===== config.mk =====
export PLATFORM = ihp-sg13g2
export DESIGN_NAME = packet_load_ctrl
export DESIGN_NICKNAME = d
export VERILOG_FILES = /design/src/rtl/packet_load_ctrl.sv
export SDC_FILE = /design/constraint.sdc
export NUM_CORES = 1
export LEC_CHECK = 0
export BUFFER_PORTS_ARGS = -buffer_cell sg13g2_buf_2
export CAP_MARGIN = 20
export CORE_MARGIN = 30
export CORE_UTILIZATION = 50
export DETAILED_ROUTE_END_ITERATION = 16
export PLACE_DENSITY = 0.72
export SKIP_LAST_GASP = 1
export SLEW_MARGIN = 0
export SYNTH_ARGS = -nofsm -noshare
export SYNTH_HDL_FRONTEND = slang
export SYNTH_SLANG_ARGS = --single-unit

===== constraint.sdc =====
create_clock -name clk -period 1.98 [get_ports clk]
set_clock_uncertainty 0.05 [all_clocks]
set_input_delay 0.099 -clock clk [delete_from_list [all_inputs] [get_ports clk]]
set_output_delay 0.099 -clock clk [all_outputs]
set_load 0.03 [all_outputs]

===== src/rtl/packet_load_ctrl.sv =====
// Packet loader: turns 3-byte UART packets into pixel RAM writes, then releases
// the CPU for one inference run each time a full frame has been accepted.
module packet_load_ctrl #(
    parameter int          NUM_PIXELS = 784,
    parameter logic [13:0] BASE_ADDR  = 14'h0000,
    parameter int          TIMEOUT    = 1024
) (
    input  logic        clk,
    input  logic        rst,
    input  logic [7:0]  rx_data,
    input  logic        rx_valid,
    output logic [13:0] ram_addr,
    output logic [23:0] ram_data_in,
    output logic        ram_we,
    output logic        cpu_rst,
    input  logic        cpu_halt,
    output logic        frame_done,
    output logic [31:0] count_packets,
    output logic [15:0] err_count,
    output logic [2:0]  state_o
);

    typedef enum logic [2:0] {
        S_B0    = 3'd0,
        S_B1    = 3'd1,
        S_B2    = 3'd2,
        S_CHECK = 3'd3,
        S_RUN   = 3'd4,
        S_DONE  = 3'd5
    } state_t;

    localparam int GW = (TIMEOUT > 1) ? $clog2(TIMEOUT) : 1;
    localparam int FW = $clog2(NUM_PIXELS + 1);
    localparam logic [GW-1:0] GAP_LAST   = GW'(TIMEOUT - 1);
    localparam logic [FW-1:0] FRAME_FULL = FW'(NUM_PIXELS);

    state_t        r_state;
    logic [7:0]    r_byte0;
    logic [7:0]    r_byte1;
    logic [GW-1:0] r_gap;
    logic [FW-1:0] r_frame_cnt;
    logic [13:0]   r_ram_addr;
    logic [23:0]   r_ram_data;
    logic          r_ram_we;
    logic          r_cpu_rst;
    logic          r_frame_done;
    logic [31:0]   r_count;
    logic [15:0]   r_err_count;

    logic [23:0] w_pkt;
    logic [2:0]  w_hdr;
    logic [9:0]  w_loc;
    logic [7:0]  w_data;
    logic [2:0]  w_ftr;
    logic        w_accept;
    logic        w_timeout;
    logic [15:0] w_err_next;

    // Packet is judged on the byte2 strobe so the write lands in the CHECK cycle.
    assign w_pkt  = {r_byte0, r_byte1, rx_data};
    assign w_hdr  = w_pkt[23:21];
    assign w_loc  = w_pkt[20:11];
    assign w_data = w_pkt[10:3];
    assign w_ftr  = w_pkt[2:0];

    assign w_accept = (w_hdr == 3'b101)
                   && (w_ftr[2] == ^w_data)
                   && (w_ftr[1] == ^w_loc)
                   && (w_ftr[0] == ^{w_data[7:4], w_loc[9:5]})
                   && (32'(w_loc) < 32'(NUM_PIXELS));

    assign w_timeout  = !rx_valid && (r_gap == GAP_LAST);
    assign w_err_next = (r_err_count == 16'hFFFF) ? r_err_count : r_err_count + 16'd1;

    // Gap counter only runs while a packet is partially received.
    always_ff @(posedge clk) begin
        if (rst || rx_valid || w_timeout || !(r_state == S_B1 || r_state == S_B2))
            r_gap <= '0;
        else
            r_gap <= r_gap + 1'b1;
    end

    always_ff @(posedge clk) begin
        if (rst) begin
            r_state      <= S_B0;
            r_byte0      <= 8'h00;
            r_byte1      <= 8'h00;
            r_frame_cnt  <= '0;
            r_ram_addr   <= 14'h0000;
            r_ram_data   <= 24'h000000;
            r_ram_we     <= 1'b0;
            r_cpu_rst    <= 1'b1;
            r_frame_done <= 1'b0;
            r_count      <= 32'd0;
            r_err_count  <= 16'd0;
        end else begin
            r_ram_we     <= 1'b0;
            r_frame_done <= 1'b0;
            case (r_state)
                S_B0: begin
                    if (rx_valid) begin
                        r_byte0 <= rx_data;
                        r_state <= S_B1;
                    end
                end
                S_B1: begin
                    if (rx_valid) begin
                        r_byte1 <= rx_data;
                        r_state <= S_B2;
                    end else if (w_timeout) begin
                        r_state <= S_B0;
                    end
                end
                S_B2: begin
                    if (rx_valid) begin
                        r_state <= S_CHECK;
                        if (w_accept) begin
                            r_ram_we    <= 1'b1;
                            r_ram_addr  <= BASE_ADDR + {4'b0000, w_loc};
                            r_ram_data  <= {16'h0000, w_data};
                            r_count     <= r_count + 32'd1;
                            r_frame_cnt <= r_frame_cnt + 1'b1;
                        end else begin
                            r_err_count <= w_err_next;
                        end
                    end else if (w_timeout) begin
                        r_state <= S_B0;
                    end
                end
                S_CHECK: begin
                    if (r_frame_cnt == FRAME_FULL) begin
                        r_state   <= S_RUN;
                        r_cpu_rst <= 1'b0;
                    end else if (rx_valid) begin
                        r_byte0 <= rx_data;
                        r_state <= S_B1;
                    end else begin
                        r_state <= S_B0;
                    end
                end
                S_RUN: begin
                    if (rx_valid)
                        r_err_count <= w_err_next;
                    if (cpu_halt) begin
                        r_state      <= S_DONE;
                        r_cpu_rst    <= 1'b1;
                        r_frame_done <= 1'b1;
                    end
                end
                S_DONE: begin
                    if (rx_valid)
                        r_err_count <= w_err_next;
                    r_frame_cnt <= '0;
                    r_state     <= S_B0;
                end
                default: r_state <= S_B0;
            endcase
        end
    end

    assign ram_addr      = r_ram_addr;
    assign ram_data_in   = r_ram_data;
    assign ram_we        = r_ram_we;
    assign cpu_rst       = r_cpu_rst;
    assign frame_done    = r_frame_done;
    assign count_packets = r_count;
    assign err_count     = r_err_count;
    assign state_o       = r_state;

endmodule


Yosys cells after proc, flatten, opt, wreduce, memory -nomap -nowiden:

Cells that the tools add are included.

* bits in registers: 108
* bits of input ports: 12
* logic and storage cells: 93
* output and inout bits: 92

* bitwise operators: 3
* equal/unequal tests: 20
* $add $sub $neg: 4
* multiplexer cells: 24
* reduce and logical (&&, ||, !) cells: 29
* magnitude comparators: 1

Operators with widths (number)
* $mux W16: 4
* $add A32 B1 Y32 const B: 1
* $pmux W16 S2: 1
* $add A10 B1 Y10 const B: 2
* $eq A10 B10 Y1 const B: 2
* $mux W10: 2
* $pmux W10 S2: 1
* $mux W3: 6
* $add A16 B1 Y16 const B: 1
* $eq A16 B16 Y1 const B: 1
* $mux W8: 2
* $pmux W8 S2: 1
* $pmux W3 S5: 1
* $ne A2 B2 Y1 const B: 7
* $lt A10 B10 Y1 const B: 1
* $reduce_xor A10 Y1: 1
* $eq A3 B3 Y1 const B: 3
* $reduce_and A3 Y1: 3
* $reduce_xor A9 Y1: 1
* $reduce_bool A2 Y1: 4
* $reduce_xor A8 Y1: 1
* $eq A3 B2 Y1 const B: 2
* $reduce_and A2 Y1: 3
* $logic_and A1 B1 Y1: 5
* 12 further kinds: 25

Longest topological paths before layout:

Gate-level depths: netlist of the first run.

* depth after elaboration: 9
* gate-level depth with buffers: 11
* gate-level depth less buffers: 7

Least setup slack after synthesis of the first run:

No wires, ideal clock.

* path kind: reg-to-reg
* from: reg r_state[1] (netlist: state_o[1])
* to: reg r_count[14] (netlist: count_packets[14])
* required time: 1812 ps
* path buffers: 4
* slack: 311 ps
* arrival: 1501 ps
* clock period less this slack: 1669 ps
* library setup time: 118 ps
* cell stages (with the launch flop): 12
* path through: dfrbpq_1 -> buf_4 -> nand2b_1 -> nor2_2 -> and4_1 -> nand3b_1 -> buf_2 -> a221oi_1 -> buf_4 -> buf_8 -> nand4_1 -> mux2_1

* word-level cells in the longest chain between the ends: 2

RTL lines
* start: declaration: RTL line 37 `state_t r_state;`
* start signal: assignment: RTL line 85 `r_state <= S_B0;`
* start signal: assignment: RTL line 103 `r_state <= S_B1;`
* start signal: assignment: RTL line 109 `r_state <= S_B2;`
* $eq A3 B2 Y1: RTL line 99 `case (r_state)`
* $reduce_and A3 Y1 (no source line)
* end signal: assignment: RTL line 121 `r_count <= r_count + 32'd1;`
* end: declaration: RTL line 47 `logic [31:0] r_count;`

No other way between the ends.
A chain may end at the register's enable or synchronous reset.

Final worst setup path of the first run:

* from: in rx_data[7]
* to: reg r_count[17] (netlist: count_packets[17])

* word-level cells in the longest chain between the ends: 7
* elaborated cells on any way between the ends: 9
* classes of those cells: eq/ne (2); reduce/logical (7)

RTL lines
* start: declaration: RTL line 10 `input logic [7:0] rx_data,`
* $reduce_xor A8 Y1: RTL line 67 `&& (w_ftr[2] == ^w_data)`
* $eq A1 B1 Y1: RTL line 67
* $logic_and A1 B1 Y1: RTL line 67
* $logic_and A1 B1 Y1: RTL line 68 `&& (w_ftr[1] == ^w_loc)`
* $logic_and A1 B1 Y1 *: RTL line 69 `&& (w_ftr[0] == ^{w_data[7:4], w_loc[9:5]})`
* $logic_and A1 B1 Y1 *: RTL line 70 `&& (32'(w_loc) < 32'(NUM_PIXELS));`
* $reduce_and A3 Y1 (no source line) *

Every way passes the cells marked *; elsewhere a longest branch is shown, timed or not.

==> results of run 1 <==
-- worst min-delay path by stage --
stage                                    endpoint  slack (ns)
after floorplan             frame_done$_SDFF_PP0_        0.15
after global placement        r_gap[0]$_SDFF_PP0_        0.24
after detailed placement      r_gap[0]$_SDFF_PP0_        0.24
after CTS                 state_o[1]$_SDFFE_PP0P_      0.0005
after global routing      state_o[1]$_SDFFE_PP0P_        0.01
final                     state_o[1]$_SDFFE_PP0P_        0.02
-- metal layers --
| metal | track usage [%] | share of wire (%) | vias up | wire, um |
|---|---|---|---|---|
| Metal3 | 9.81 | 42 | 86 | 8670 |
| Metal1 | - | - | 2565 | - |
| Metal4 | 0.0622 | 2.3 | 2 | 473 |
| Metal5 | 0 | 0.039 | - | 8 |
| Metal2 | 16.6 | 55 | 1997 | 11300 |
-- kinds of logic (layout without fill, tap and decap cells) --
group                  after synthesis  count (layout)  synth area share, %
XOR/XNOR                            31              31                 4.21
AND/OR/NAND/NOR                    306             306                 25.1
AO/OA/AOI/OAI                       70              70                 6.56
flip-flops                         108             108                 49.5
other                                2             128                0.136
multiplexers                        47              47                 7.98
buffers and inverters               86             188                 6.45
-- stage by stage --
stage | setup TNS, ns | util (%) | area, um2
2_1_floorplan | 0 | - | 11600
3_3_place_gp | 0 | 58.0 | 12200
3_5_place_dp | 0 | 58.0 | 12200
4_1_cts | 0 | 62.4 | 13100
5_1_grt | -0.000975 | 62.6 | 13100
6_report | 0 | 62.6 | 13100
-- sequential cells by signal, summed over array words and instances, names as in the netlist, 8 cells and up --
signal,count
ram_addr,10
count_packets,32
r_byte0,8
err_count,16
ram_data_in,8
r_byte1,8
r_gap,10
r_frame_cnt,10
-- worst reg2reg max path, stage by stage, from the launching register on --
cell	delay, ns
dfrbpq_1	0.22
or4_1	0.22
nand3_1	0.05
and4_1	0.17
nand3b_1	0.14
buf_1	0.13
a22oi_1	0.27
buf_1	0.23
nor4_1	0.10
mux2_1	0.14
-- synthesized netlist by cell type (7+ instances only) --
master and number:
a21o_1 8, a21oi_1 47, and2_1 30, and3_1 7, and4_1 7, buf_1 41
buf_2 13, dfrbpq_1 108, inv_1 24, mux2_1 47, nand2_1 58, nand2b_1 26
nand3_1 32, nand4_1 16, nor2_1 66, nor2b_1 36, nor3_1 10, nor4_1 9
o21ai_1 7, xnor2_1 27
-- layout make-up --
cell class,instances,area (um2)
tie,128,929
timing repair buffer,143,1310
sequential,108,5290
inverter,24,131
clock inverter,4,21.8
clock buffer,17,749
fill,1052,7830
multi-input combinational,454,4700
-- power by group through the flow --
stage / Sequential, mW / Combinational (mW) / Clock [mW]
3_3_place_gp: 3.03 / 0.220 / 0
3_5_place_dp: 3.03 / 0.226 / 0
5_1_grt: 3.00 / 0.276 / 1.94
6_report: 3.00 / 0.249 / 1.83
2_1_floorplan: 3.02 / 0.192 / 0
4_1_cts: 3.00 / 0.239 / 1.86
-- what timing repair did --
item                                   4_1_cts  5_1_grt
setup endpoints to repair                    0       18
resized for setup                            0        2
endpoints found under the hold margin       18        0
setup buffers                                0        4
hold buffers                                10        0
==> flow_summary.yaml, run 1 <==
status:
  status: "complete, but fails checks"
  violations: "max-fanout violations"
floorplanning:
  core_area_um2: 21000
  tapCellCount: 0
  rows: 38
  initial_core_util_pct: 51.0
  die_h_um: 206
  io_pins: 104
  die_x_um: 206
  fp.dieArea_um2: 42500
routing:
  totalWireLength_mm: 20.5
  initialDrtViolationCount: 281
  via_per_inst: 5.30
  ant_nets: 0
  wl_per_cell_um: 23.3
  vias: 4650
  drc_errors: 0
  dr.pass1.iters: 4
synth:
  yosys.cell_types.count: 32
  yosysWarnings: 1
  ys_seq_area_share_pct: 49.5
  synthTopCellsByArea: "dfrbpq_1 (50%), mux2_1 (8.0%), nor2_1 (4.5%), a21oi_1 (4.0%), nand2_1 (3.9%)"
  syn_area_um2: 10700
  synth_top_area_share_pct: 49.5
  syn_inst: 650
  ys_seq_elements: 108
  synth_area_leader_cell: "dfrbpq_1"
  synth_flop_cell: "dfrbpq_1"
  avgSynthCellArea_um2: 16.4
timing:
  drv_fanout: 1
  fmax_mhz: 541
  worst_slew_pin_slew_ns: 0.306
  hold_viol_final: 0
  drv_slew: 0
  period_minus_slack_ns: 1.85
  slew_headroom_pct: 87.8
  holdWs_ns: 0.0223
  fin_crit_sh_pct: 93.4
  setup_viol: 0
  setup_slack_ns: 0.131
critical_path:
  arrival_ns: 1.98
  critPathKind: "in -> reg"
  startpoint_type: "input pin"
  worst-path-buf-inv: 5
  cp_slowest_stage_delay_ns: 0.37
  crit_chain: "dlygate4sd3_1, buf_2, xnor2_1, xnor2_1, xnor2_1, or3_1, a221oi_1, buf_4, buf_2, buf_1, nand2_1, mux2_1"
  path_max_fanout: 8
  cpLargestDelayFamily: "buffers and inverters"
  endpoint_kind: "flop"
  reg2reg_from: "r_byte1[7]$_SDFFE_PP0P_"
  setup.worst_path.end: "count_packets[17]$_SDFFE_PP0P_"
  worst-path-stages: 12
  critPathMostFrequentCell: "xnor2_1"
  worstSetupStartpoint: "rx_data[7]"
  reg2reg_depth: 9
  rrSetupSlack_ns: 0.15
  slowest_stage: "dlygate4sd3_1"
  reg2reg_to: "err_count[4]$_SDFFE_PP0P_"
  cp.required_ns: 2.11
global_routing:
  antenna_found_initial: 0
  grt_max_degree: 17
  grt_use_total_pct: 6.42
  grt_pass1_wl_mm: 31.4
  grt_pass1_vias: 4748
  overflow: 0
power:
  p_int_mw: 4.28
  p_per_area_nw_per_um2: 387
  pwr-share-clk_pct: 36.0
  ir_worst_vdd_uv: 4090
  comb_power_share_pct: 4.9
  leakagePower_nw: 564
  power_switching_uw: 790
  seqPwrFrac_pct: 59.1
  power_mw: 5.07
  switching_share_pct: 15.6
place:
  place_congestion: 0.541
  io_buffers: 83
  dp.cells: 843
  dp_hpwl_mm: 16.3
  post-place-ws_ns: 0.146
clock_tree:
  h-tree-depth: 4
  numCtsBuffers: 17
  clock_latency_ns: 0.29
  cts_tree: "done"
  clock-sinks: 108
  cts_buffer_depth: 2
  clock-root-buffer: "buf_8"
  clk_pin_slew_ns: 0.03
final_layout:
  layout_common_cells: "dfrbpq_1 (108), tiehi (108), buf_2 (88)"
  diodes: 0
  drive_gt1_share_pct: 12.4
  syn2layout_area_growth_pct: 22.9
  fin_nets: 888
  final_cell_count_no_fill: 878
hold_path:
  hold_start: "rx_valid"
  hold_depth: 3
  hold_path_class: "in -> reg"
run:
  drv_cap: 0
Power figures use the tool's default switching activity.
==> run 2, diff against run 1 <==
--- a/config.mk
+++ b/config.mk
@@ -10,6 +10,7 @@
 export CORE_MARGIN = 30
 export CORE_UTILIZATION = 50
 export DETAILED_ROUTE_END_ITERATION = 16
+export GPL_TIMING_DRIVEN = 0
 export PLACE_DENSITY = 0.72
 export SKIP_LAST_GASP = 1
 export SLEW_MARGIN = 0
==> flow_summary.yaml, run 2 (same netlist as run 1, synthesis figures left out) <==
place:
  io_buffers: 82
  placed_area_um2: 12500
  dp_hpwl_mm: 18.1
  place_congestion: 0.529
  dp.cells: 884
critical_path:
  crit_chain: "or4_1, nand3_1, and4_1, nand3b_1, buf_2, a22oi_1, buf_2, buf_4, buf_4, buf_4, nand4_1, mux2_1"
  cp.required_ns: 2.11
  rrSetupSlack_ns: 0.11
  reg2reg_from: "r_byte1[7]$_SDFFE_PP0P_"
  endpoint_kind: "flop"
  reg2reg_to: "r_frame_cnt[9]$_SDFFE_PP0P_"
  cpLargestDelayFamily: "simple AND/OR/NAND/NOR gates"
  critPathMostFrequentCell: "buf_4"
  reg2reg_depth: 12
  worst-path-buf-inv: 5
  arrival_ns: 2.00
  critPathKind: "reg -> reg"
  cp_slowest_stage_delay_ns: 0.22
  startpoint_type: "flop"
  path_max_fanout: 8
  slowest_stage: "dfrbpq_1"
timing:
  fin_setup_tns_ns: 0
  worst_slew_pin_slew_ns: 0.270
  fin_crit_sh_pct: 94.4
  drv_fanout: 1
  fmax_mhz: 535
  hold_viol_final: 0
  setup_viol: 0
  slew_headroom_pct: 89.2
  drv_slew: 0
  period_minus_slack_ns: 1.87
global_routing:
  grt_max_degree: 17
  grt_use_total_pct: 7.10
  overflow: 0
  grt_pass1_wl_mm: 34.2
  grt_pass1_vias: 5010
  antenna_found_initial: 0
run:
  drv_cap: 0
power:
  ir_worst_vdd_uv: 14700
  comb_power_share_pct: 5.5
  seqPwrFrac_pct: 58.7
  power_switching_uw: 800
  leakagePower_nw: 539
  p_int_mw: 4.30
  pwr-share-clk_pct: 35.7
  switching_share_pct: 15.7
  p_per_area_nw_per_um2: 378
hold_path:
  hold_depth: 3
  hold_path_class: "in -> reg"
  hold_path_end: "state_o[1]$_SDFFE_PP0P_"
  hold_start: "rx_valid"
floorplanning:
  core_area_um2: 21000
  rows: 38
  io_pins: 104
  die_x_um: 206
  fp.dieArea_um2: 42500
  tapCellCount: 0
  die_h_um: 206
  initial_core_util_pct: 51.0
final_layout:
  final_cell_count_no_fill: 917
  drive_gt1_share_pct: 14.0
  fin_nets: 927
  largest_reg_flops: 32
  design_area_um2: 13500
  num-fill-cells: 1079
  diodes: 0
  layout_common_cells: "dfrbpq_1 (108), tiehi (108), buf_2 (97)"
  syn2layout_area_growth_pct: 26.5
clock_tree:
  clock-sinks: 108
  clock-root-buffer: "buf_8"
  cts_buffer_depth: 2
  h-tree-depth: 4
  numCtsBuffers: 17
  cts_tree: "done"
  clock_latency_ns: 0.30
  clk_pin_slew_ns: 0.03
routing:
  totalWireLength_mm: 22.5
  ant_nets: 0
  via_per_inst: 5.38
  dr.pass1.iters: 4
  initialDrtViolationCount: 236
  drc_errors: 0
  vias: 4934
  wl_per_cell_um: 24.5
status:
  status: "complete, but fails checks"
  violations: "max-fanout violations"
run 2: power by group through the flow:
| stage | Sequential, mW | Clock (mW) | Combinational (mW) |
|---|---|---|---|
| 6_report | 3.00 | 1.82 | 0.282 |
| 5_1_grt | 3.00 | 1.93 | 0.312 |
| 4_1_cts | 3.00 | 1.87 | 0.270 |
| 3_5_place_dp | 3.02 | 0 | 0.257 |
| 3_3_place_gp | 3.02 | 0 | 0.245 |
| 2_1_floorplan | 3.02 | 0 | 0.192 |
run 2: layout make-up:
cell class                      instances  area, um2  share of cell area, %
Multi-Input combinational cell        454       4700                   34.8
Tie cell                              128        929                   6.88
Sequential cell                       108       5290                   39.2
Timing Repair Buffer                  120       1130                   8.35
Inverter                               24        131                  0.967
Clock buffer                           17        749                   5.55
Clock inverter                          4       21.8                  0.161
Buffer                                 62        564                   4.18
run 2: worst reg2reg max path: cells and delay by family (launching register included):
family | cells | stage delay [ns]
AO/OA/AOI/OAI | 1 | 0.10
flip-flops | 1 | 0.22
multiplexers | 1 | 0.16
AND/OR/NAND/NOR | 5 | 0.67
buffers and inverters | 5 | 0.56
run 2: how the worst max path moves through the flow:
stage	from	end	slack [ns]	cells past startpoint
floorplan	state_o[1]$_SDFFE_PP0P_	count_packets[14]$_SDFFE_PP0P_	0.31	11
global placement	r_byte1[7]$_SDFFE_PP0P_	r_frame_cnt[9]$_SDFFE_PP0P_	0.24	10
detailed placement	r_byte1[7]$_SDFFE_PP0P_	r_frame_cnt[9]$_SDFFE_PP0P_	-0.11	12
CTS	r_byte1[7]$_SDFFE_PP0P_	r_frame_cnt[9]$_SDFFE_PP0P_	0.03	12
global route	state_o[2]$_SDFFE_PP0P_	count_packets[3]$_SDFFE_PP0P_	-0.02	12
finish	r_byte1[7]$_SDFFE_PP0P_	r_frame_cnt[9]$_SDFFE_PP0P_	0.11	12
run 2: layer usage:
layer   GRT usage (%)  up-vias  routed length [um]
Metal3           10.9      100                9490
Metal2           18.3     2182               12500
Metal5              0        -                   0
Metal4              0        0                 533
Metal1              -     2652                   -
run 2: through the flow:
stage               utilization [%]  hold WS, ns  setup WS, ns  power [mW]
CTS                            64.2      0.00379        0.0317        5.13
global placement               58.9        0.236         0.236        3.27
global route                   64.5       0.0266       -0.0166        5.24
detailed placement             59.8        0.247        -0.113        3.28
floorplan                         -        0.151         0.311        3.22
finish                         64.5       0.0299         0.110        5.10
run 2: timing repair:
item	CTS	global route
hold buffers	9	0
setup buffers	0	3
pin swaps	0	4
endpoints found under the setup margin	5	37
gates resized for setup	2	9
endpoints found under the hold margin	16	0
==> run 3, diff against run 2 <==
--- a/config.mk
+++ b/config.mk
@@ -8,10 +8,10 @@
 export BUFFER_PORTS_ARGS = -buffer_cell sg13g2_buf_2
 export CAP_MARGIN = 20
 export CORE_MARGIN = 30
-export CORE_UTILIZATION = 50
+export CORE_UTILIZATION = 39
 export DETAILED_ROUTE_END_ITERATION = 16
 export GPL_TIMING_DRIVEN = 0
-export PLACE_DENSITY = 0.72
+export PLACE_DENSITY = 0.55
 export SKIP_LAST_GASP = 1
 export SLEW_MARGIN = 0
 export SYNTH_ARGS = -nofsm -noshare
==> flow_summary.yaml, run 3 (same netlist as run 1, synthesis figures left out) <==
power:
  power_mw: 5.13
  seqPwrFrac_pct: 58.5
  power_switching_uw: 822
  ir_worst_vdd_uv: 13200
  p_int_mw: 4.30
  leakagePower_nw: 882
  comb_power_share_pct: 5.5
  pwr-share-clk_pct: 36.0
  p_per_area_nw_per_um2: 378
  switching_share_pct: 16.0
global_routing:
  grt_max_degree: 17
  grt_pass1_wl_mm: 35.8
  overflow: 0
  grt_use_total_pct: 6.16
  grt_pass1_vias: 5143
  antenna_found_initial: 0
place:
  dp.cells: 884
  place_congestion: 0.524
  io_buffers: 82
  dp_hpwl_mm: 18.5
critical_path:
  worst-path-stages: 12
  arrival_ns: 1.98
  critPathKind: "reg -> reg"
  setup.worst_path.end: "count_packets[3]$_SDFFE_PP0P_"
  reg2reg_depth: 12
  cp.required_ns: 2.10
  worstSetupStartpoint: "state_o[2]$_SDFFE_PP0P_"
  rrSetupSlack_ns: 0.12
  cp_slowest_stage_delay_ns: 0.19
  reg2reg_to: "count_packets[3]$_SDFFE_PP0P_"
  worst-path-buf-inv: 5
  crit_chain: "buf_4, nand2b_1, nor2_2, and4_1, nand3b_1, buf_2, a221oi_1, buf_4, buf_2, buf_1, nand3_1, a21oi_1"
  cpLargestDelayFamily: "buffers and inverters"
  endpoint_kind: "flop"
  reg2reg_from: "state_o[2]$_SDFFE_PP0P_"
  startpoint_type: "flop"
  path_max_fanout: 8
  slowest_stage: "dfrbpq_1"
run:
  drv_cap: 0
routing:
  dr.pass1.iters: 5
  vias: 4873
  ant_nets: 0
  totalWireLength_mm: 23.3
  via_per_inst: 5.28
  initialDrtViolationCount: 170
  wl_per_cell_um: 25.2
  drc_errors: 0
clock_tree:
  h-tree-depth: 4
  clk_pin_slew_ns: 0.03
  cts_tree: "done"
  clock_latency_ns: 0.30
  numCtsBuffers: 17
  cts_buffer_depth: 2
  clock-root-buffer: "buf_8"
  clock-sinks: 108
final_layout:
  mostFrequentLayoutCell: "tiehi"
  syn2layout_area_growth_pct: 26.9
  fin_nets: 933
  diodes: 0
  drive_gt1_share_pct: 14.1
  final_cell_count_no_fill: 923
  layout_common_cells: "tiehi (108), dfrbpq_1 (106), buf_2 (97)"
  fin_util_pct: 50.5
  largest_reg_flops: 32
timing:
  period_minus_slack_ns: 1.86
  worst_slew_pin_slew_ns: 0.280
  fin_setup_tns_ns: 0
  slew_headroom_pct: 88.8
  drv_fanout: 1
  drv_slew: 0
  setup_viol: 0
  fin_crit_sh_pct: 94.1
  fmax_mhz: 537
  hold_viol_final: 0
hold_path:
  hold_path_class: "in -> reg"
  hold_depth: 3
  hold_start: "rx_valid"
status:
  status: "complete, but fails checks"
  violations: "max-fanout violations"
floorplanning:
  tapCellCount: 0
  initial_core_util_pct: 39.8
  die_h_um: 226
  core_area_um2: 26800
  fp.dieArea_um2: 50900
  io_pins: 104
  die_x_um: 226
  rows: 43
run 3: cell count changes in the layout (fill, tap and decap cells not counted):
cell      change
buf_1         +6
dfrbpq_2      +2
dfrbpq_1      -2
run 3: timing repair:
item / in CTS / in global routing
hold buffers: 9 / 0
setup endpoints to repair: 7 / 54
hold endpoints to repair: 16 / 0
resized for setup: 3 / 10
pin swaps: 0 / 7
setup buffers: 0 / 9
run 3: power groups by stage:
| stage | Combinational (mW) | Clock [mW] | Sequential (mW) |
|---|---|---|---|
| after floorplan | 0.192 | 0 | 3.02 |
| after global placement | 0.251 | 0 | 3.02 |
| after detailed placement | 0.262 | 0 | 3.02 |
| after CTS | 0.275 | 1.89 | 3.00 |
| after global routing | 0.316 | 1.96 | 3.00 |
| final | 0.283 | 1.85 | 3.00 |
run 3: worst register-to-register path, stage by stage, from the launching register on:
cell and delay (ns):
dfrbpq_1 0.19, buf_4 0.10, nand2b_1 0.11, nor2_2 0.08, and4_1 0.19, nand3b_1 0.09
buf_2 0.12, a221oi_1 0.16, buf_4 0.16, buf_2 0.10, buf_1 0.18, nand3_1 0.12
a21oi_1 0.09
run 3: metal layers:
metal   share of wire (%)  wire [um]  GRT usage (%)
Metal2                 56      12900           15.5
Metal3                 43       9940           9.70
Metal4                1.7        404              0
Metal5                  0          0              0
run 3: stage by stage:
| step | hold WS (ns) | area (um2) | setup WS (ns) |
|---|---|---|---|
| floorplan | 0.151 | 11600 | 0.311 |
| global placement | 0.235 | 12300 | 0.201 |
| global route | 0.0405 | 13600 | -0.00858 |
| detailed placement | 0.239 | 12500 | -0.116 |
| CTS | 0.0147 | 13500 | 0.00607 |
| finish | 0.0268 | 13600 | 0.117 |
run 3: final cells by class:
| class | instances | area, um2 |
|---|---|---|
| timing repair buffer | 126 | 1170 |
| buffer | 62 | 564 |
| sequential | 108 | 5290 |
| clock buffer | 17 | 749 |
| tie | 128 | 929 |
| inverter | 24 | 131 |
| multi-input combinational | 454 | 4700 |
| clock inverter | 4 | 21.8 |
| fill | 1629 | 13300 |
run 3: worst min-delay path by stage:
stage	slack, ns	end
floorplan	0.15	frame_done$_SDFF_PP0_
detailed placement	0.24	r_gap[0]$_SDFF_PP0_
global route	0.04	state_o[1]$_SDFFE_PP0P_
finish	0.03	state_o[1]$_SDFFE_PP0P_
global placement	0.23	r_gap[0]$_SDFF_PP0_
CTS	0.01	state_o[1]$_SDFFE_PP0P_
